File: config.mk
export PLATFORM = asap7
export DESIGN_NAME = adc2_burst_packer_flat
export DESIGN_NICKNAME = d
export VERILOG_FILES = /design/src/rtl/adc2_burst_packer_if.sv /design/src/rtl/adc2_burst_packer.sv /design/src/flat_wrapper.sv
export SDC_FILE = /design/constraint.sdc
export NUM_CORES = 1
export LEC_CHECK = 0
export BUFFER_PORTS_ARGS = -buffer_cell BUFx2_ASAP7_75t_R
export CORE_UTILIZATION = 55
export CORNER = WC
export CTS_BUF_LIST = BUFx8_ASAP7_75t_R
export CTS_CLUSTER_SIZE = 40
export DETAILED_ROUTE_END_ITERATION = 8
export PLACE_DENSITY = 0.75
export SLEW_MARGIN = 20
export SYNTH_ARGS = -nofsm -noshare
export SYNTH_HDL_FRONTEND = slang
export SYNTH_SLANG_ARGS = --single-unit
File: constraint.sdc
# times in ps, capacitances in fF
create_clock -name Adc2DCO -period 1081 [get_ports Adc2DCO]
set_input_delay 54.05 -clock Adc2DCO [delete_from_list [all_inputs] [get_ports Adc2DCO]]
set_output_delay 54.05 -clock Adc2DCO [all_outputs]
set_load 2 [all_outputs]
File: src/rtl/adc2_burst_packer_if.sv
// Purpose : output stream of adc2_burst_packer, FIFO head towards the consumer.
// Latency : none (wires only).
// Backpressure: consumer drives out_ready; a pop is out_valid && out_ready.
//
// Ports (signals):
//   out_data  [2*DW-1:0]  FIFO head, {q2,q1}; don't care while out_valid=0
//   out_valid             FIFO non-empty
//   out_ready             consumer accepts the head this cycle
interface adc2_burst_packer_if #(
    parameter int DW = 16
);
    logic [2*DW-1:0] out_data;
    logic            out_valid;
    logic            out_ready;

    // master = packer (source), slave = consumer (sink)
    modport master (output out_data, output out_valid, input  out_ready);
    modport slave  (input  out_data, input  out_valid, output out_ready);
endinterface

File: src/rtl/adc2_burst_packer.sv
// Purpose : packs DDR-captured ADC2 words {q2,q1} into 32-bit pairs, captures
//           BURST_LEN pairs per start into a FWFT FIFO, counts dropped pairs.
// Latency : pair offered in cycle N is written at the end of N and is on
//           out_data in cycle N+1 if the FIFO was empty.
// Backpressure: out_valid/out_ready; a full FIFO drops the pair (ovf/ovf_cnt)
//           unless a pop frees a slot in the same cycle.
//
// Ports:
//   Adc2DCO, Adc2Rst_n  capture clock and async active-low reset
//   q1, q2              rising/falling-edge ADC words
//   start, abort        one-cycle commands (abort wins)
//   out_if              FIFO head stream (master modport)
//   busy, done          state != IDLE; one-cycle end-of-burst pulse
//   ovf, ovf_cnt        sticky drop flag and saturating drop count
//   level               FIFO occupancy 0..DEPTH
module adc2_burst_packer #(
    parameter int DW        = 16,
    parameter int DEPTH     = 16,
    parameter int AW        = 4,
    parameter int BURST_LEN = 256
) (
    input  logic                       Adc2DCO,
    input  logic                       Adc2Rst_n,
    input  logic [DW-1:0]              q1,
    input  logic [DW-1:0]              q2,
    input  logic                       start,
    input  logic                       abort,
    adc2_burst_packer_if.master        out_if,
    output logic                       busy,
    output logic                       done,
    output logic                       ovf,
    output logic [7:0]                 ovf_cnt,
    output logic [AW:0]                level
);

    typedef enum logic [1:0] {
        ST_IDLE    = 2'd0,
        ST_CAPTURE = 2'd1,
        ST_DRAIN   = 2'd2
    } state_t;

    localparam logic [15:0]   LAST_SMP = 16'(BURST_LEN - 1);
    localparam logic [AW:0]   FULL_LVL = (AW+1)'(DEPTH);
    localparam logic [AW:0]   LVL_ONE  = (AW+1)'(1);
    localparam logic [AW-1:0] PTR_ONE  = AW'(1);

    state_t          state_q, state_d;
    logic [15:0]     smp_cnt_q, smp_cnt_d;
    logic            busy_q, busy_d;
    logic            done_q, done_d;
    logic            ovf_q, ovf_d;
    logic [7:0]      ovf_cnt_q, ovf_cnt_d;

    logic [AW-1:0]   wr_ptr_q, wr_ptr_d;
    logic [AW-1:0]   rd_ptr_q, rd_ptr_d;
    logic [AW:0]     count_q, count_d;
    logic [2*DW-1:0] mem_q [DEPTH];

    logic            offer;
    logic            pop;
    logic            push;
    logic            flush;
    logic            fifo_vld;

    // ------------------------------------------------------------------
    // FIFO handshake. Occupancy comes from a separate AW+1 bit count so a
    // full FIFO is never confused with an empty one when pointers meet.
    // ------------------------------------------------------------------
    assign fifo_vld = (count_q != '0);
    assign pop      = fifo_vld && out_if.out_ready;
    // An aborting cycle neither writes nor counts as a drop.
    assign offer    = (state_q == ST_CAPTURE) && !abort;
    // A full FIFO still accepts the pair when the head leaves this cycle.
    assign push     = offer && ((count_q != FULL_LVL) || pop);

    // ------------------------------------------------------------------
    // Control FSM: next state, sample counter, overflow bookkeeping.
    // ------------------------------------------------------------------
    always_comb begin
        state_d   = state_q;
        smp_cnt_d = smp_cnt_q;
        ovf_d     = ovf_q;
        ovf_cnt_d = ovf_cnt_q;
        done_d    = 1'b0;
        flush     = 1'b0;

        if (abort) begin
            // ovf/ovf_cnt are kept so software can still read why it aborted
            state_d   = ST_IDLE;
            smp_cnt_d = '0;
            flush     = 1'b1;
        end else begin
            unique case (state_q)
                ST_IDLE: begin
                    if (start) begin
                        state_d   = ST_CAPTURE;
                        smp_cnt_d = '0;
                        ovf_d     = 1'b0;
                        ovf_cnt_d = '0;
                    end
                end
                ST_CAPTURE: begin
                    smp_cnt_d = smp_cnt_q + 16'd1;
                    if (smp_cnt_q == LAST_SMP) begin
                        state_d = ST_DRAIN;
                    end
                    if (!push) begin
                        ovf_d = 1'b1;
                        if (ovf_cnt_q != 8'hFF) begin
                            ovf_cnt_d = ovf_cnt_q + 8'd1;
                        end
                    end
                end
                ST_DRAIN: begin
                    // no writes happen in DRAIN, so empty means finished
                    if (count_q == '0) begin
                        state_d = ST_IDLE;
                        done_d  = 1'b1;
                    end
                end
                default: begin
                    state_d = ST_IDLE;
                end
            endcase
        end

        busy_d = (state_d != ST_IDLE);
    end

    // ------------------------------------------------------------------
    // FIFO pointer / occupancy next state.
    // ------------------------------------------------------------------
    always_comb begin
        wr_ptr_d = wr_ptr_q;
        rd_ptr_d = rd_ptr_q;
        count_d  = count_q;

        if (flush) begin
            wr_ptr_d = '0;
            rd_ptr_d = '0;
            count_d  = '0;
        end else begin
            if (push) begin
                wr_ptr_d = wr_ptr_q + PTR_ONE;
            end
            if (pop) begin
                rd_ptr_d = rd_ptr_q + PTR_ONE;
            end
            unique case ({push, pop})
                2'b10:   count_d = count_q + LVL_ONE;
                2'b01:   count_d = count_q - LVL_ONE;
                default: count_d = count_q;
            endcase
        end
    end

    always_ff @(posedge Adc2DCO or negedge Adc2Rst_n) begin
        if (!Adc2Rst_n) begin
            state_q   <= ST_IDLE;
            smp_cnt_q <= '0;
            busy_q    <= 1'b0;
            done_q    <= 1'b0;
            ovf_q     <= 1'b0;
            ovf_cnt_q <= '0;
            wr_ptr_q  <= '0;
            rd_ptr_q  <= '0;
            count_q   <= '0;
        end else begin
            state_q   <= state_d;
            smp_cnt_q <= smp_cnt_d;
            busy_q    <= busy_d;
            done_q    <= done_d;
            ovf_q     <= ovf_d;
            ovf_cnt_q <= ovf_cnt_d;
            wr_ptr_q  <= wr_ptr_d;
            rd_ptr_q  <= rd_ptr_d;
            count_q   <= count_d;
        end
    end

    // Storage needs no reset: an entry is only visible once count covers it.
    always_ff @(posedge Adc2DCO) begin
        if (push) begin
            mem_q[wr_ptr_q] <= {q2, q1};
        end
    end

    // Head is gated so every output reads 0 while empty or in reset.
    assign out_if.out_valid = fifo_vld;
    assign out_if.out_data  = fifo_vld ? mem_q[rd_ptr_q] : '0;

    assign busy    = busy_q;
    assign done    = done_q;
    assign ovf     = ovf_q;
    assign ovf_cnt = ovf_cnt_q;
    assign level   = count_q;

endmodule

File: src/flat_wrapper.sv
// flat-port wrapper written by rule: the top's interface ports become plain ports
module adc2_burst_packer_flat 
#(
    parameter int DW        = 16,
    parameter int DEPTH     = 16,
    parameter int AW        = 4,
    parameter int BURST_LEN = 256
)
  (Adc2DCO, Adc2Rst_n, q1, q2, start, abort, busy, done, ovf, ovf_cnt, level, out_if_out_data, out_if_out_valid, out_if_out_ready);
  adc2_burst_packer_if #(.DW(DW)) out_if_i ();
  input  logic Adc2DCO;
  input  logic Adc2Rst_n;
  input  logic [DW-1:0] q1;
  input  logic [DW-1:0] q2;
  input  logic start;
  input  logic abort;
  output logic busy;
  output logic done;
  output logic ovf;
  output logic [7:0] ovf_cnt;
  output logic [AW:0] level;
  output wire logic [$bits(out_if_i.out_data)-1:0] out_if_out_data;
  output wire logic [$bits(out_if_i.out_valid)-1:0] out_if_out_valid;
  input wire logic [$bits(out_if_i.out_ready)-1:0] out_if_out_ready;
  assign out_if_out_data = out_if_i.out_data;
  assign out_if_out_valid = out_if_i.out_valid;
  assign out_if_i.out_ready = out_if_out_ready;
  adc2_burst_packer #(.DW(DW), .DEPTH(DEPTH), .AW(AW), .BURST_LEN(BURST_LEN)) u_core (.Adc2DCO(Adc2DCO), .Adc2Rst_n(Adc2Rst_n), .q1(q1), .q2(q2), .start(start), .abort(abort), .out_if(out_if_i), .busy(busy), .done(done), .ovf(ovf), .ovf_cnt(ovf_cnt), .level(level));
endmodule
File: asap7_excerpts/config.mk
# From asap7/config.mk (excerpt)
# The design's config.mk overrides what is set with ?=.
export DONT_USE_CELLS          = *x1p*_ASAP7* *xp*_ASAP7*
export DONT_USE_CELLS          += SDF* ICG*
export IO_PLACER_H             ?= M4
export IO_PLACER_V             ?= M5
export MIN_ROUTING_LAYER       ?= M2
export MIN_CLK_ROUTING_LAYER   ?= M4
export MAX_ROUTING_LAYER       ?= M7
File: asap7_excerpts/tech.lef
# From asap7/lef/asap7_tech_1x_201209.lef (excerpt)
LAYER M2
  TYPE ROUTING ;
  DIRECTION HORIZONTAL ;
  WIDTH 0.018 ;
  PITCH 0.045 0.036 ;
END M2
LAYER M3
  TYPE ROUTING ;
  DIRECTION VERTICAL ;
  PITCH 0.036 ;
  WIDTH 0.018 ;
END M3
LAYER M4
  TYPE ROUTING ;
  DIRECTION HORIZONTAL ;
  PITCH 0.048 ;
  WIDTH 0.024 ;
END M4
LAYER M5
  TYPE ROUTING ;
  DIRECTION VERTICAL ;
  PITCH 0.048 ;
  WIDTH 0.024 ;
END M5
LAYER M6
  TYPE ROUTING ;
  DIRECTION HORIZONTAL ;
  PITCH 0.064 ;
  WIDTH 0.032 ;
END M6
LAYER M7
  TYPE ROUTING ;
  DIRECTION VERTICAL ;
  PITCH 0.064 ;
  WIDTH 0.032 ;
  TYPE ROUTING ;
  DIRECTION VERTICAL ;
END M7
# From asap7/lef/asap7sc7p5t_28_R_1x_220121a.lef (excerpt)
SITE asap7sc7p5t
  CLASS CORE ;
  SIZE 0.054 BY 0.270 ;
END asap7sc7p5t
File: asap7_excerpts/setRC.tcl
# From asap7/setRC.tcl (excerpt)
# kohm/um and fF/um, for estimates until the routed wires are extracted.
set_layer_rc -layer M2 -resistance 4.62311E-02 -capacitance 1.84542E-01
set_layer_rc -layer M3 -resistance 3.63251E-02 -capacitance 1.53955E-01
set_layer_rc -layer M4 -resistance 2.03083E-02 -capacitance 1.89434E-01
set_layer_rc -layer M5 -resistance 1.93005E-02 -capacitance 1.71593E-01
set_layer_rc -layer M6 -resistance 1.18619E-02 -capacitance 1.76146E-01
set_layer_rc -layer M7 -resistance 1.25311E-02 -capacitance 1.47030E-01
set_wire_rc -signal -resistance 3.23151E-02 -capacitance 1.73323E-01
set_wire_rc -clock -resistance 5.13971E-02 -capacitance 1.44549E-01
File: asap7_excerpts/cells.lib
/* An excerpt, not the whole library; the values are those that the flow read. Cells: for some kinds
   of gate, the type with the most instances after synthesis of the first run. Some cells of the
   worst setup path after synthesis of the first run are included. Delay tables are given for some
   arcs of that path, cut to the rows and columns near its slews and loads. Where several tables fit
   an arc's edges, the slowest sets its delay; tables that set no delay on this path are left out.
   The other tables are samples, cut to their first index points. All files have the units and
   conditions of the first. Everything else is left out. */
/* asap7/lib/NLDM/asap7sc7p5t_AO_RVT_SS_nldm_211120.lib.gz */
library (asap7sc7p5t_AO_RVT_SS_nldm_211120) {
  delay_model : table_lookup;
  capacitive_load_unit (1,ff);
  leakage_power_unit : "1pW";
  time_unit : "1ps";
  voltage_unit : "1V";
  nom_temperature : 100;
  nom_voltage : 0.63;
  operating_conditions (PVT_0P63V_100C) {
    process : 1;
    temperature : 100;
    voltage : 0.63;
  }
  lu_table_template (delay_template_7x7_x1) {
    variable_1 : input_net_transition;
    variable_2 : total_output_net_capacitance;
  }
  cell (AO32x1_ASAP7_75t_R) {
    area : 0.11664;
    pin (Y) {
      direction : output;
      function : "(A1 * A2 * A3) + (B1 * B2)";
      max_capacitance : 46.08;
      timing () {
        related_pin : "B2";
        timing_sense : positive_unate;
        timing_type : combinational;
        when : "(A1 * A2 * !A3 * B1)";
        cell_rise (delay_template_7x7_x1) {
          index_1 ("5, 10, 20, 40");
          index_2 ("0.72, 1.44");
          values ( \
            "32.7367, 38.8593", \
            "34.0335, 40.1448", \
            "36.5192, 42.6376", \
            "41.5006, 47.6278" \
          );
        }
      }
    }
    pin (A1) {
      direction : input;
      capacitance : 0.466978;
    }
    pin (A2) {
      direction : input;
      capacitance : 0.382854;
    }
    pin (A3) {
      direction : input;
      capacitance : 0.431154;
    }
    pin (B1) {
      direction : input;
      capacitance : 0.415392;
    }
    pin (B2) {
      direction : input;
      capacitance : 0.373094;
    }
  }
}
/* asap7/lib/NLDM/asap7sc7p5t_INVBUF_RVT_SS_nldm_220122.lib.gz */
library (asap7sc7p5t_INVBUF_RVT_SS_nldm_211120) {
  lu_table_template (delay_template_7x7_x1) {
    variable_1 : input_net_transition;
    variable_2 : total_output_net_capacitance;
  }
  cell (BUFx2_ASAP7_75t_R) {
    area : 0.0729;
    leakage_power () {
      value : 1885.9;
    }
    pin (Y) {
      direction : output;
      function : "A";
      max_capacitance : 92.16;
    }
    pin (A) {
      direction : input;
      capacitance : 0.5065;
    }
  }
  cell (BUFx6f_ASAP7_75t_R) {
    area : 0.1458;
    pin (Y) {
      direction : output;
      function : "A";
      max_capacitance : 184.32;
      timing () {
        related_pin : "A";
        timing_sense : positive_unate;
        timing_type : combinational;
        cell_fall (delay_template_7x7_x1) {
          index_1 ("5, 10, 20");
          index_2 ("2.88, 5.76");
          values ( \
            "23.4347, 26.8166", \
            "25.3251, 28.6431", \
            "28.8082, 32.1925" \
          );
        }
      }
    }
    pin (A) {
      direction : input;
      capacitance : 1.11924;
    }
  }
  cell (INVx1_ASAP7_75t_R) {
    area : 0.04374;
    leakage_power () {
      value : 707.158;
    }
    pin (Y) {
      direction : output;
      function : "!A";
      max_capacitance : 46.08;
      timing () {
        related_pin : "A";
        timing_sense : negative_unate;
        timing_type : combinational;
        cell_rise (delay_template_7x7_x1) {
          index_1 ("40, 80, 160");
          index_2 ("0.72, 1.44, 2.88, 5.76");
          values ( \
            "20.1677, 26.8262, 36.9058, 55.3468", \
            "26.7299, 36.0015, 49.924, 70.5385", \
            "35.0102, 47.861, 67.3146, 96.2208" \
          );
        }
      }
    }
    pin (A) {
      direction : input;
      capacitance : 0.578766;
    }
  }
}
/* asap7/lib/NLDM/asap7sc7p5t_OA_RVT_SS_nldm_211120.lib.gz */
library (asap7sc7p5t_OA_RVT_SS_nldm_211120) {
  cell (OA21x2_ASAP7_75t_R) {
    area : 0.10206;
    leakage_power () {
      value : 2495.68;
    }
    pin (Y) {
      direction : output;
      function : "(A1 * B) + (A2 * B)";
      max_capacitance : 92.16;
    }
    pin (A1) {
      direction : input;
      capacitance : 0.513005;
    }
    pin (A2) {
      direction : input;
      capacitance : 0.542924;
    }
    pin (B) {
      direction : input;
      capacitance : 0.531608;
    }
  }
}
/* asap7/lib/NLDM/asap7sc7p5t_SEQ_RVT_SS_nldm_220123.lib */
library (asap7sc7p5t_SEQ_RVT_SS_nldm_220123) {
  power_lut_template (passive_power_template_7x1) {
    variable_1 : input_transition_time;
  }
  cell (DFFHQNx1_ASAP7_75t_R) {
    area : 0.2916;
    leakage_power () {
      value : 3148.24;
    }
    pin (QN) {
      direction : output;
      function : "IQN";
      max_capacitance : 46.08;
    }
    pin (CLK) {
      direction : input;
      capacitance : 0.446638;
      internal_power () {
        when : "(!D * !QN)";
        fall_power (passive_power_template_7x1) {
          index_1 ("5, 10, 20");
          values ( \
            "0.451302, 0.449199, 0.445102" \
          );
        }
      }
    }
    pin (D) {
      direction : input;
      capacitance : 0.524726;
    }
    ff (IQN,IQNN) {
      clocked_on : "CLK";
      next_state : "!D";
    }
  }
}
/* asap7/lib/NLDM/asap7sc7p5t_SIMPLE_RVT_SS_nldm_211120.lib.gz */
library (asap7sc7p5t_SIMPLE_RVT_SS_nldm_211120) {
  lu_table_template (delay_template_7x7_x1) {
    variable_1 : input_net_transition;
    variable_2 : total_output_net_capacitance;
  }
  power_lut_template (power_template_7x7_x1) {
    variable_1 : input_transition_time;
    variable_2 : total_output_net_capacitance;
  }
  cell (AND5x2_ASAP7_75t_R) {
    area : 0.2916;
    pin (Y) {
      direction : output;
      function : "(A * B * C * D * E)";
      max_capacitance : 368.64;
      timing () {
        related_pin : "E";
        timing_sense : positive_unate;
        timing_type : combinational;
        cell_fall (delay_template_7x7_x1) {
          index_1 ("40, 80");
          index_2 ("5.76, 11.52");
          values ( \
            "66.7315, 81.8753", \
            "80.6855, 95.8884" \
          );
        }
      }
    }
    pin (A) {
      direction : input;
      capacitance : 0.930814;
    }
    pin (B) {
      direction : input;
      capacitance : 0.885103;
    }
    pin (C) {
      direction : input;
      capacitance : 0.912315;
    }
    pin (D) {
      direction : input;
      capacitance : 0.881985;
    }
    pin (E) {
      direction : input;
      capacitance : 0.86807;
    }
  }
  cell (FAx1_ASAP7_75t_R) {
    area : 0.20412;
    pin (CON) {
      direction : output;
      function : "(!A * !B) + (!A * !CI) + (!B * !CI)";
      max_capacitance : 46.08;
      timing () {
        related_pin : "CI";
        timing_sense : negative_unate;
        timing_type : combinational;
        when : "(!A * B)";
        cell_rise (delay_template_7x7_x1) {
          index_1 ("10, 20");
          index_2 ("1.44, 2.88, 5.76");
          values ( \
            "38.8267, 57.3897, 94.336", \
            "41.5366, 60.1928, 97.097" \
          );
        }
      }
    }
    pin (SN) {
      direction : output;
      function : "(A * B * !CI) + (A * !B * CI) + (!A * B * CI) + (!A * !B * !CI)";
      max_capacitance : 46.08;
    }
    pin (A) {
      direction : input;
      capacitance : 1.68142;
    }
    pin (B) {
      direction : input;
      capacitance : 1.83977;
    }
    pin (CI) {
      direction : input;
      capacitance : 1.3961;
    }
  }
  cell (NAND2x1_ASAP7_75t_R) {
    area : 0.08748;
    leakage_power () {
      value : 1019.9;
    }
    pin (Y) {
      direction : output;
      function : "(!A) + (!B)";
      max_capacitance : 46.08;
      internal_power () {
        related_pin : "B";
        rise_power (power_template_7x7_x1) {
          index_1 ("5, 10");
          index_2 ("0.72, 1.44");
          values ( \
            "0.154834, 0.159677", \
            "0.148475, 0.154539" \
          );
        }
      }
    }
    pin (A) {
      direction : input;
      capacitance : 0.924899;
    }
    pin (B) {
      direction : input;
      capacitance : 0.924444;
    }
  }
  cell (OR2x2_ASAP7_75t_R) {
    area : 0.08748;
    pin (Y) {
      direction : output;
      function : "(A) + (B)";
      max_capacitance : 92.16;
      timing () {
        related_pin : "B";
        timing_sense : positive_unate;
        timing_type : combinational;
        cell_fall (delay_template_7x7_x1) {
          index_1 ("10, 20, 40");
          index_2 ("1.44, 2.88");
          values ( \
            "35.9717, 41.1937", \
            "38.7949, 44.0292", \
            "45.0362, 50.2291" \
          );
        }
      }
    }
    pin (A) {
      direction : input;
      capacitance : 0.473034;
    }
    pin (B) {
      direction : input;
      capacitance : 0.486821;
    }
  }
}
# The excerpt's cells in the synthesized netlist of the first run
synth_cell_usage:
  columns: ["lib_cell", "count", "area_um2"]
  rows:
  - ["NAND2x1", 654, 57.212]
  - ["DFFHQNx1", 512, 149.299]
  - ["OA21x2", 460, 46.948]
  - ["INVx1", 293, 12.816]
  - ["BUFx2", 229, 16.694]
  - ["AO32x1", 38, 4.432]
  - ["BUFx6f", 24, 3.499]
  - ["OR2x2", 9, 0.787]
  - ["FAx1", 2, 0.408]
  - ["AND5x2", 1, 0.292]
  - ["types not in the excerpt (34)", 853, 96.972]
  - ["total", 3075, 389.359]

# Slew, load and delay along the worst setup path after synthesis of the first run
# OpenSTA, ideal clock, no wires.
synth_launch:
  path_kind: "flip-flop to flip-flop"
  launch_clk_at_ps: 0.0
synth_path_arcs:
  columns: ["lib_cell", "arc", "edges", "in_slew_ps", "fanout", "output_load_fF", "arc_delay_ps"]
  rows:
  - ["DFFASRHQNx1", "CLK->QN", "rise->fall", 0.0, 5, 4.11, 110.8]
  - ["AND5x2", "E->Y", "fall->fall", 71.6, 5, 3.04, 70.6]
  - ["OR2x2", "B->Y", "fall->fall", 25.0, 1, 1.12, 39.2]
  - ["BUFx6f", "A->Y", "fall->fall", 16.1, 7, 5.15, 30.1]
  - ["OR2x2", "B->Y", "fall->fall", 16.0, 1, 2.17, 40.3]
  - ["BUFx12f", "A->Y", "fall->fall", 21.3, 6, 5.90, 29.6]
  - ["FAx1", "CI->CON", "fall->rise", 13.0, 5, 3.73, 69.2]
  - ["FAx1", "CI->CON", "rise->fall", 139.4, 2, 1.48, 63.6]
  - ["INVx1", "A->Y", "fall->rise", 73.9, 2, 1.65, 36.6]
  - ["OA211x2", "A1->Y", "rise->rise", 43.9, 1, 0.37, 44.8]
  - ["AO32x1", "B2->Y", "rise->rise", 16.3, 1, 0.51, 33.8]
  - ["BUFx2", "A->Y", "rise->rise", 19.3, 1, 0.53, 26.3]
synth_capture:
  t_arrival_ps: 594.8
  t_required_ps: 1047.7
  path_slack_ps: 452.9

==> results.sh, run 1 <==
export IMPL_run_status="finished clean"
export IMPL_cts_sinks=554
export IMPL_yosysUniqueCellTypes=44
export IMPL_cpPeakStageDelay_ps=128
export IMPL_yosysMostFrequentCell="NAND2x1"
export IMPL_switchingPower_mw=0.451
export IMPL_post_route_drc_count=0
export IMPL_tns_ps=0
export IMPL_seq_power_share_pct=40.8
export IMPL_diodes=0
export IMPL_die_y_microns=28.6
export IMPL_finalCoreUtilization_pct=57.7
export IMPL_rsz0062_at_grt="false"
export IMPL_crit_chain="BUFx2 > BUFx5 > OA211x2 > OR3x1 > OA21x2 > AO32x1 > BUFx2"
export IMPL_routed_wl_microns=7580
export IMPL_final_cell_count_no_fill=3355
export IMPL_power_density_nw_per_um2=3690
export IMPL_multi_input_area_sq_um=186
export IMPL_seqCellArea_sq_um=165
export IMPL_fmax_mhz=1220
export IMPL_relSlewSlack_pct=14.3
export IMPL_yosysTopAreaCell="DFFHQNx1"
export IMPL_fin_area_sq_um=406
export IMPL_placed_cell_area_sq_um=384
export IMPL_period_share_pct=75.5
export IMPL_crit_type="register to primary output"
export IMPL_ys_seq_elements=554
export IMPL_synth_comb_area_leader="compound AO/OA/AOI/OAI gates"
export IMPL_vias_per_cell=7.77
export IMPL_layout_nets=3101
export IMPL_gr_total_overflow=0
export IMPL_cp_common_cell="BUFx2"
export IMPL_cpMaxStageDelayCell="BUFx5"
export IMPL_num_rows=98
export IMPL_syn_avg_cell_area_sq_um=0.127
export IMPL_cts_tree="done"
export IMPL_hold_path_class="input port to register"
export IMPL_drt_iter0_drc=499
export IMPL_ys_warn_count=1
export IMPL_drive_gt1_share_pct=32.1
export IMPL_ant_nets=0
export IMPL_syn_inst=3075
export IMPL_ir_drop_uv=1670
export IMPL_finalHoldViolations=0
export IMPL_end_kind="primary output"
export IMPL_synth_simple_area_share_pct=22.4
export IMPL_synthToLayoutAreaGrowth_pct=4.27
export IMPL_initial_core_util_pct=55.4
export IMPL_gp_congestion=0.551
export IMPL_first_pass_iters=4
export IMPL_p_int_mw=1.04
export IMPL_fin_crit_ps=817
export IMPL_critPathRequiredTime_ps=1027
export IMPL_ys_flop_type="DFFHQNx1"
export IMPL_path_buf_inv=3
export IMPL_finalPower_mw=1.50
export IMPL_synth_common_cells="654 x NAND2x1, 512 x DFFHQNx1, 460 x OA21x2"
export IMPL_path_clk_slew_ps=23
export IMPL_wl_per_cell_microns=2.26
export IMPL_critical_path_top_delay_family="buffers and inverters"
export IMPL_synth_xor_area_share_pct=0.165
export IMPL_dp_cells=3190
export IMPL_synthAdderAreaFrac_pct=0.105
export IMPL_async_flop_share_pct=7.58
export IMPL_globalRouteTotalUtil_pct=11.0
export IMPL_setup_viol=0
export IMPL_grt_max_degree=97
export IMPL_die_w_microns=28.6
export IMPL_die_area_sq_um=818
export IMPL_maxCapViolCount=0
export IMPL_critPathArrivalTime_ps=763
export IMPL_clockBufferDepth=3
export IMPL_cts_buffers=69
export IMPL_vias=26081
export IMPL_h_tree_depth=3
export IMPL_numPortBuffers=85
export IMPL_worst_pin_slew_ps=274
export IMPL_clockPowerShare_pct=25.5
export IMPL_hpwlAfterDp_microns=4300
export IMPL_root_buffer="BUFx8"
export IMPL_synth_top_cell_area_share_pct=38.3
export IMPL_worst_clock_skew_ps=9.34
export IMPL_clk_latency_ps=126
export IMPL_drv_slew=0
export IMPL_grt_pass1_wl_microns=12000
export IMPL_synth_seq_area_share_pct=42.4
export IMPL_synthTopCellsByArea="DFFHQNx1 38%, NAND2x1 15%, OA21x2 12%, OA211x2 6.8%, BUFx2 4.3%"
export IMPL_cts_repair_resized=0
export IMPL_ios=86
export IMPL_grt_pass1_vias=23642
export IMPL_core_sq_um=703
export IMPL_p_leak_nw=4750
export IMPL_fillerInstances=3566
export IMPL_start_kind="register"
export IMPL_p_comb_share_pct=33.7
export IMPL_synthesis_area_sq_um=389
export IMPL_p_sw_share_pct=30.1
export IMPL_synth_compound_area_share_pct=25.1
export IMPL_timing_critical_path_fanout_max=96
==> per-stage QoR <==
stage          hold slack (ps)  setup WS [ps]
2_1_floorplan             25.8            453
3_3_place_gp              72.0            376
3_5_place_dp              72.2            362
4_1_cts                  0.928            267
5_1_grt                   3.18            244
6_report                  10.5            264
==> power by group through the flow <==
stage          logic (mW)  registers, mW  clock network [mW]
2_1_floorplan       0.454          0.618                   0
3_3_place_gp        0.487          0.624                   0
3_5_place_dp        0.491          0.625                   0
4_1_cts             0.495          0.611               0.385
5_1_grt             0.529          0.616               0.401
6_report            0.505          0.611               0.382
==> worst register-to-register path, stage delays in order, from the launching register on <==
cell         delay [ps]
DFFASRHQNx1         119
INVx1                61
AND3x1               62
BUFx2                83
OR2x2                78
FAx1                 69
FAx1                 75
INVx1                42
OA211x2              55
AO32x1               47
==> logic make-up (layout without fill, tap and decap cells) <==
group                    count (synthesis)  in the layout
AND/OR/NAND/NOR                        981            981
AO/OA/AOI/OAI                          934            934
buffers and inverters                  599            592
flip-flops                             554            554
XOR/XNOR                                 4              4
adder cells (fa/ha/maj)                  2              2
other                                    1             42
==> flip-flops by register name, indices dropped and copies added (netlist names) <==
register / cells
u_core.ovf_cnt: 8
u_core.ovf: 1
u_core.wr_ptr_q: 4
u_core.smp_cnt_q: 16
u_core.mem_q: 512
u_core.level: 5
u_core.done: 1
u_core.busy: 1
u_core.state_q: 2
u_core.rd_ptr_q: 4
==> per-layer routing <==
layer	vias up	global-route usage [%]	wire (microns)
M5	4	1.86	137
M7	-	0	0
M3	1420	22.2	3650
M4	150	2.36	752
M2	14436	27.0	3040
M6	0	0	2
M1	10071	-	-
==> area by class of cell <==
type	instances	area share, %
timing repair buffer	179	3.96
clock inverter	31	0.363
multi-input combinational	1921	45.8
inverter	295	3.21
clock buffer	87	3.75
sequential	554	40.7
tie	42	0.453
tap	246	1.77
==> path summary, 6_finish.rpt <==
kind / from / end / slack, ps / cells after the start
worst max-delay path: u_core.rd_ptr_q[1] / out_if_out_data[7] / 264 / 7
worst min-delay path: abort / u_core.level[2] / 11 / 4
worst max register to register: u_core.state_q[0] / u_core.level[3] / 378 / 9
worst min register to register: u_core.ovf / u_core.ovf / 87 / 1
max in group asynchronous: Adc2Rst_n / u_core.smp_cnt_q[10] / 972 / 5
min in group asynchronous: Adc2Rst_n / u_core.ovf_cnt[5] / 25 / 5
==> cells in the final DEF (no fill, tap or decap), drive strengths merged <==
cell type / count
AND2: 12
AND3: 10
AND4: 5
AND5: 6
AO21: 173
AO22: 1
AO221: 1
AO32: 38
AOI21: 7
AOI211: 5
AOI22: 1
AOI221: 1
BUF: 266
DFFASRHQN: 42
DFFHQN: 512
FA: 2
INV: 326
NAND2: 654
NAND3: 1
NOR2: 141
NOR3: 1
OA21: 460
OA211: 228
OAI21: 18
OAI22: 1
OR2: 10
OR3: 111
OR4: 18
OR5: 12
TIEHI: 42
XNOR2: 2
XOR2: 2
==> timing repair <==
item | in CTS | in global routing
setup buffers | 0 | 0
hold endpoints to repair | 520 | 0
hold buffers | 39 | 0
(Power assumes the default switching activity.)
==> run 2, diff against run 1 <==
--- a/config.mk
+++ b/config.mk
@@ -11,7 +11,7 @@
 export CTS_BUF_LIST = BUFx8_ASAP7_75t_R
 export CTS_CLUSTER_SIZE = 40
 export DETAILED_ROUTE_END_ITERATION = 8
-export PLACE_DENSITY = 0.75
+export PLACE_DENSITY = 0.78
 export SLEW_MARGIN = 20
 export SYNTH_ARGS = -nofsm -noshare
 export SYNTH_HDL_FRONTEND = slang
==> constraint.sdc (replaced) <==
# times in ps, capacitances in fF
create_clock -name Adc2DCO -period 720 [get_ports Adc2DCO]
set_input_delay 36 -clock Adc2DCO [delete_from_list [all_inputs] [get_ports Adc2DCO]]
set_output_delay 36 -clock Adc2DCO [all_outputs]
set_load 2 [all_outputs]
==> run 2 against run 1 <==
Count of clock-buffer cells in the layout shrank 8. Sequential cell count is the same. Cell count grew 1.1%. Design area grew 0.18%. Worst setup slack lost 240 ps. Largest power group unchanged. Critical path depth shrank 1. Critical path type unchanged. Sequential share of layout area shrank 0.074 points. Total power grew 48%. Clock power grew 45%. Combinational power grew 48%.
==> results.sh, run 2 (synthesis results as in run 1) <==
export IMPL_run_status="finished clean"
export IMPL_critPathArrivalTime_ps=659
export IMPL_worst_clock_skew_ps=10.4
export IMPL_gr_total_overflow=0
export IMPL_routed_wl_microns=7600
export IMPL_numPortBuffers=85
export IMPL_num_rows=98
export IMPL_drive_gt1_share_pct=33.0
export IMPL_cts_setup_buffers=0
export IMPL_start_kind="register"
export IMPL_fmax_mhz=1440
export IMPL_cts_sinks=554
export IMPL_p_comb_share_pct=33.8
export IMPL_finalHoldViolations=0
export IMPL_switchingPower_mw=0.684
export IMPL_ant_nets=0
export IMPL_worst_pin_slew_ps=246
export IMPL_first_pass_iters=4
export IMPL_core_sq_um=703
export IMPL_path_clk_slew_ps=24
export IMPL_period_share_pct=96.5
export IMPL_p_leak_nw=4740
export IMPL_diodes=0
export IMPL_synthToLayoutAreaGrowth_pct=4.46
export IMPL_ir_drop_uv=2470
export IMPL_h_tree_depth=3
export IMPL_mostFrequentLayoutCell="NAND2x1"
export IMPL_end_kind="primary output"
export IMPL_post_route_drc_count=0
export IMPL_cts_tree="done"
export IMPL_grt_pass1_wl_microns=12000
export IMPL_critPathRequiredTime_ps=684
export IMPL_relSlewSlack_pct=23.2
export IMPL_fillerInstances=3489
export IMPL_layout_nets=3137
export IMPL_vias_per_cell=7.77
export IMPL_p_int_mw=1.53
export IMPL_wl_per_cell_microns=2.24
export IMPL_dp_cells=3201
export IMPL_ios=86
export IMPL_drt_iter0_drc=543
export IMPL_tns_ps=0
export IMPL_grt_pass1_vias=24033
export IMPL_hold_path_class="input port to register"
export IMPL_setup_viol=0
export IMPL_regMostFlops="u_core.mem_q"
export IMPL_globalRouteTotalUtil_pct=11.0
export IMPL_timing_critical_path_fanout_max=96
export IMPL_largest_reg_flops=512
export IMPL_final_cell_mix="654 x NAND2x1, 512 x DFFHQNx1, 460 x OA21x2, 317 x INVx1, 228 x OA211x2"
export IMPL_fin_crit_ps=695
export IMPL_seqCellArea_sq_um=165
export IMPL_die_w_microns=28.6
export IMPL_die_area_sq_um=818
export IMPL_initial_core_util_pct=55.4
export IMPL_seq_power_share_pct=41.2
export IMPL_clk_latency_ps=128
export IMPL_die_y_microns=28.6
export IMPL_root_buffer="BUFx8"
export IMPL_gp_congestion=0.559
export IMPL_power_density_nw_per_um2=5460
export IMPL_hpwlAfterDp_microns=4350
export IMPL_multi_input_area_sq_um=186
export IMPL_rsz0062_at_grt="false"
export IMPL_grt_max_degree=97
export IMPL_clockBufferDepth=3
export IMPL_final_cell_count_no_fill=3393
export IMPL_drv_slew=0
export IMPL_maxCapViolCount=0
export IMPL_crit_type="register to primary output"
export IMPL_clockPowerShare_pct=25.0
export IMPL_p_sw_share_pct=30.8
export IMPL_vias=26363
export IMPL_cts_buffers=69
## run 2: cell count changes in the layout (fill, tap and decap cells not counted), moves of 3 or more
cell,before,now
INVx3,2,9
BUFx16f,3,0
INVx2,4,7
BUFx4f,6,0
BUFx6f,9,13
BUFx8,87,79
BUFx2,139,177
BUFx3,4,8
## run 2: worst paths after layout
kind	start	endpoint	slack [ps]	depth (start not counted)
worst max register to register	u_core.level[0]	u_core.level[3]	88	8
worst max-delay path	u_core.rd_ptr_q[1]	out_if_out_data[19]	25	6
worst min register to register	u_core.ovf	u_core.ovf	89	1
min in group asynchronous	Adc2Rst_n	u_core.rd_ptr_q[3]	21	5
max in group asynchronous	Adc2Rst_n	u_core.busy	639	5
worst min-delay path	q1[13]	u_core.mem_q[6][13]	4	3
## run 2: per-layer routing
metal	vias up	wire [microns]	global-route usage (%)
M1	10145	-	-
M2	14529	2880	26.5
M3	1524	3750	22.5
M4	165	827	2.34
M5	0	137	1.90
M6	0	0	0
M7	-	0	0
## run 2: stage by stage
| step | hold slack (ps) | total power [mW] | util [%] | area [sq um] | setup WS, ps |
|---|---|---|---|---|---|
| 2_1_floorplan | 7.75 | 1.61 | - | 391 | 91.9 |
| 3_3_place_gp | 62.4 | 1.67 | 54.8 | 385 | 113 |
| 3_5_place_dp | 63.5 | 1.68 | 54.8 | 385 | 92.7 |
| 4_1_cts | 0.112 | 2.22 | 57.8 | 407 | 19.1 |
| 5_1_grt | 0.259 | 2.29 | 57.9 | 407 | 2.45 |
| 6_report | 4.07 | 2.22 | 57.9 | 407 | 24.8 |
## run 2: area by class of cell
type | count | share of cell area (%)
well taps | 246 | 1.76
inverters | 295 | 3.20
repair buffers | 215 | 4.30
tie cells | 42 | 0.452
multi-input cells | 1921 | 45.7
flip-flops and latches | 554 | 40.6
clock inverters | 41 | 0.531
clock buffers | 79 | 3.40
## run 2: critical path, cell delays in order, from the launching register on
cell,delay [ps]
DFFASRHQNx1,115
BUFx5,105
OA211x2,111
OR3x1,47
OA21x2,30
AO32x1,54
BUFx2,40
## run 2: what timing repair did
| item | CTS | global route |
|---|---|---|
| resized for setup | 0 | 1 |
| hold buffers | 71 | 1 |
| hold endpoints to repair | 535 | 1 |
| setup endpoints to repair | 0 | 5 |
## run 2: power groups by stage
stage,sequential (mW),combinational [mW],clock [mW]
2_1_floorplan,0.927,0.680,0
3_3_place_gp,0.934,0.734,0
3_5_place_dp,0.936,0.740,0
4_1_cts,0.915,0.749,0.557
5_1_grt,0.921,0.785,0.581
6_report,0.915,0.749,0.555
==> run 3, diff against run 2 <==
--- a/config.mk
+++ b/config.mk
@@ -11,7 +11,7 @@
 export CTS_BUF_LIST = BUFx8_ASAP7_75t_R
 export CTS_CLUSTER_SIZE = 40
 export DETAILED_ROUTE_END_ITERATION = 8
-export PLACE_DENSITY = 0.78
+export PLACE_DENSITY = 0.77
 export SLEW_MARGIN = 20
 export SYNTH_ARGS = -nofsm -noshare
 export SYNTH_HDL_FRONTEND = slang
==> run 3 against run 2 <==
Utilization up 0.58 points. Sequential cell count unchanged. Total power increased by 2.5%. Wire length grew 2.0%. Sequential share of layout area shrank 0.40 points. Combinational power rose by 4.0%. Sequential power hardly changed.
==> results.sh, run 3 (synthesis results as in run 1) <==
export IMPL_run_status="finished clean"
export IMPL_worst_pin_slew_ps=243
export IMPL_hpwlAfterDp_microns=4410
export IMPL_cts_buffers=69
export IMPL_multi_input_area_sq_um=186
export IMPL_wl_per_cell_microns=2.27
export IMPL_regMostFlops="u_core.mem_q"
export IMPL_timing_critical_path_fanout_max=90
export IMPL_fin_hold_ws_ps=5.76
export IMPL_seqCellArea_sq_um=165
export IMPL_routed_wl_microns=7750
export IMPL_drive_gt1_share_pct=33.7
export IMPL_first_pass_iters=4
export IMPL_cts_sinks=554
export IMPL_num_rows=98
export IMPL_end_kind="primary output"
export IMPL_initial_core_util_pct=55.4
export IMPL_ios=86
export IMPL_fillerInstances=3453
export IMPL_ir_drop_uv=2140
export IMPL_die_y_microns=28.6
export IMPL_final_cell_mix="654 x NAND2x1, 512 x DFFHQNx1, 460 x OA21x2, 313 x INVx1, 228 x OA211x2"
export IMPL_grt_max_degree=91
export IMPL_largest_reg_flops=512
export IMPL_ant_nets=0
export IMPL_maxCapViolCount=0
export IMPL_grt_pass1_wl_microns=12300
export IMPL_start_kind="register"
export IMPL_crit_start="u_core.rd_ptr_q[1]"
export IMPL_gr_total_overflow=0
export IMPL_grt_pass1_vias=24262
export IMPL_clk_latency_ps=127
export IMPL_layout_nets=3167
export IMPL_h_tree_depth=3
export IMPL_power_density_nw_per_um2=5540
export IMPL_gp_congestion=0.565
export IMPL_p_leak_nw=4820
export IMPL_root_buffer="BUFx8"
export IMPL_drt_iter0_drc=459
export IMPL_worstReg2RegStart="u_core.level[0]"
export IMPL_dp_cells=3220
export IMPL_drv_slew=0
export IMPL_setup_viol=0
export IMPL_worst_clock_skew_ps=8.63
export IMPL_diodes=0
export IMPL_finalPower_mw=2.28
export IMPL_globalRouteTotalUtil_pct=11.2
export IMPL_die_w_microns=28.6
export IMPL_period_share_pct=94.4
export IMPL_critPathArrivalTime_ps=643
export IMPL_mostFrequentLayoutCell="NAND2x1"
export IMPL_numPortBuffers=85
export IMPL_critPathRequiredTime_ps=684
export IMPL_synthToLayoutAreaGrowth_pct=5.50
export IMPL_hold_path_class="input port to register"
export IMPL_fin_area_sq_um=411
export IMPL_post_route_drc_count=0
export IMPL_cts_tree="done"
export IMPL_fmax_mhz=1470
export IMPL_placed_cell_area_sq_um=388
export IMPL_fin_crit_ps=679
export IMPL_vias_per_cell=7.72
export IMPL_vias=26406
export IMPL_path_clk_slew_ps=23
export IMPL_crit_type="register to primary output"
export IMPL_holdCritStartpoint="q1[15]"
export IMPL_finalHoldViolations=0
export IMPL_rsz0062_at_grt="false"
export IMPL_relSlewSlack_pct=23.9
export IMPL_tns_ps=0
export IMPL_final_cell_count_no_fill=3421
export IMPL_die_area_sq_um=818
export IMPL_clockBufferDepth=3
export IMPL_core_sq_um=703
==> run 3: cell types whose count changed in the layout (fill, tap and decap cells not counted), sizes merged <==
cell	before	now
BUF	294	333
INV	336	325
==> run 3: layout make-up <==
| cell class | instances | area share, % |
|---|---|---|
| clock buffer | 88 | 3.75 |
| sequential | 554 | 40.2 |
| inverter | 295 | 3.17 |
| tap | 246 | 1.75 |
| timing repair buffer | 245 | 5.03 |
| tie | 42 | 0.447 |
| multi-input combinational | 1921 | 45.3 |
| clock inverter | 30 | 0.366 |
==> run 3: metrics by stage <==
stage	setup WS, ps	util [%]
global route	13.1	58.4
floorplan	91.9	-
detailed placement	95.5	55.1
CTS	33.9	58.3
global placement	113	55.1
finish	40.7	58.4
==> run 3: path summary, 6_finish.rpt <==
kind	cells after the start	endpoint	slack (ps)
max	6	out_if_out_data[16]	41
min	3	u_core.mem_q[8][15]	6
max reg2reg	8	u_core.level[3]	86
min reg2reg	1	u_core.ovf_cnt[3]	88
max in group asynchronous	5	u_core.wr_ptr_q[3]	634
min in group asynchronous	5	u_core.ovf_cnt[1]	8
==> run 3: per-layer routing <==
layer  part of all wire, %  GRT usage, %  routed length (microns)  vias up
M1                       -             -                        -    10203
M2                      38          27.3                     2940    14483
M6                   0.026             0                        2        0
M7                       0             0                        0        -
M4                      11          2.23                      829      157
M5                     2.0          1.86                      152        2
M3                      49          23.2                     3820     1561
==> run 3: where the power goes <==
part	switching [mW]	internal (mW)
clock network	0.251	0.329
registers	0.0746	0.839
logic	0.362	0.415
total	0.687	1.58
==> run 3: worst max-delay path, cell delays in order, from the launching register on <==
cell	delay, ps
DFFASRHQNx1	117
BUFx5	109
OA211x2	106
OR3x1	46
OA21x2	30
AO32x1	49
BUFx2	38
==> run 3: what timing repair did <==
action / CTS / global route
gates resized for setup: 0 / 0
hold endpoints to repair: 532 / 4
endpoints found under the setup margin: 18 / 0
hold buffers: 76 / 3
setup buffers: 2 / 0
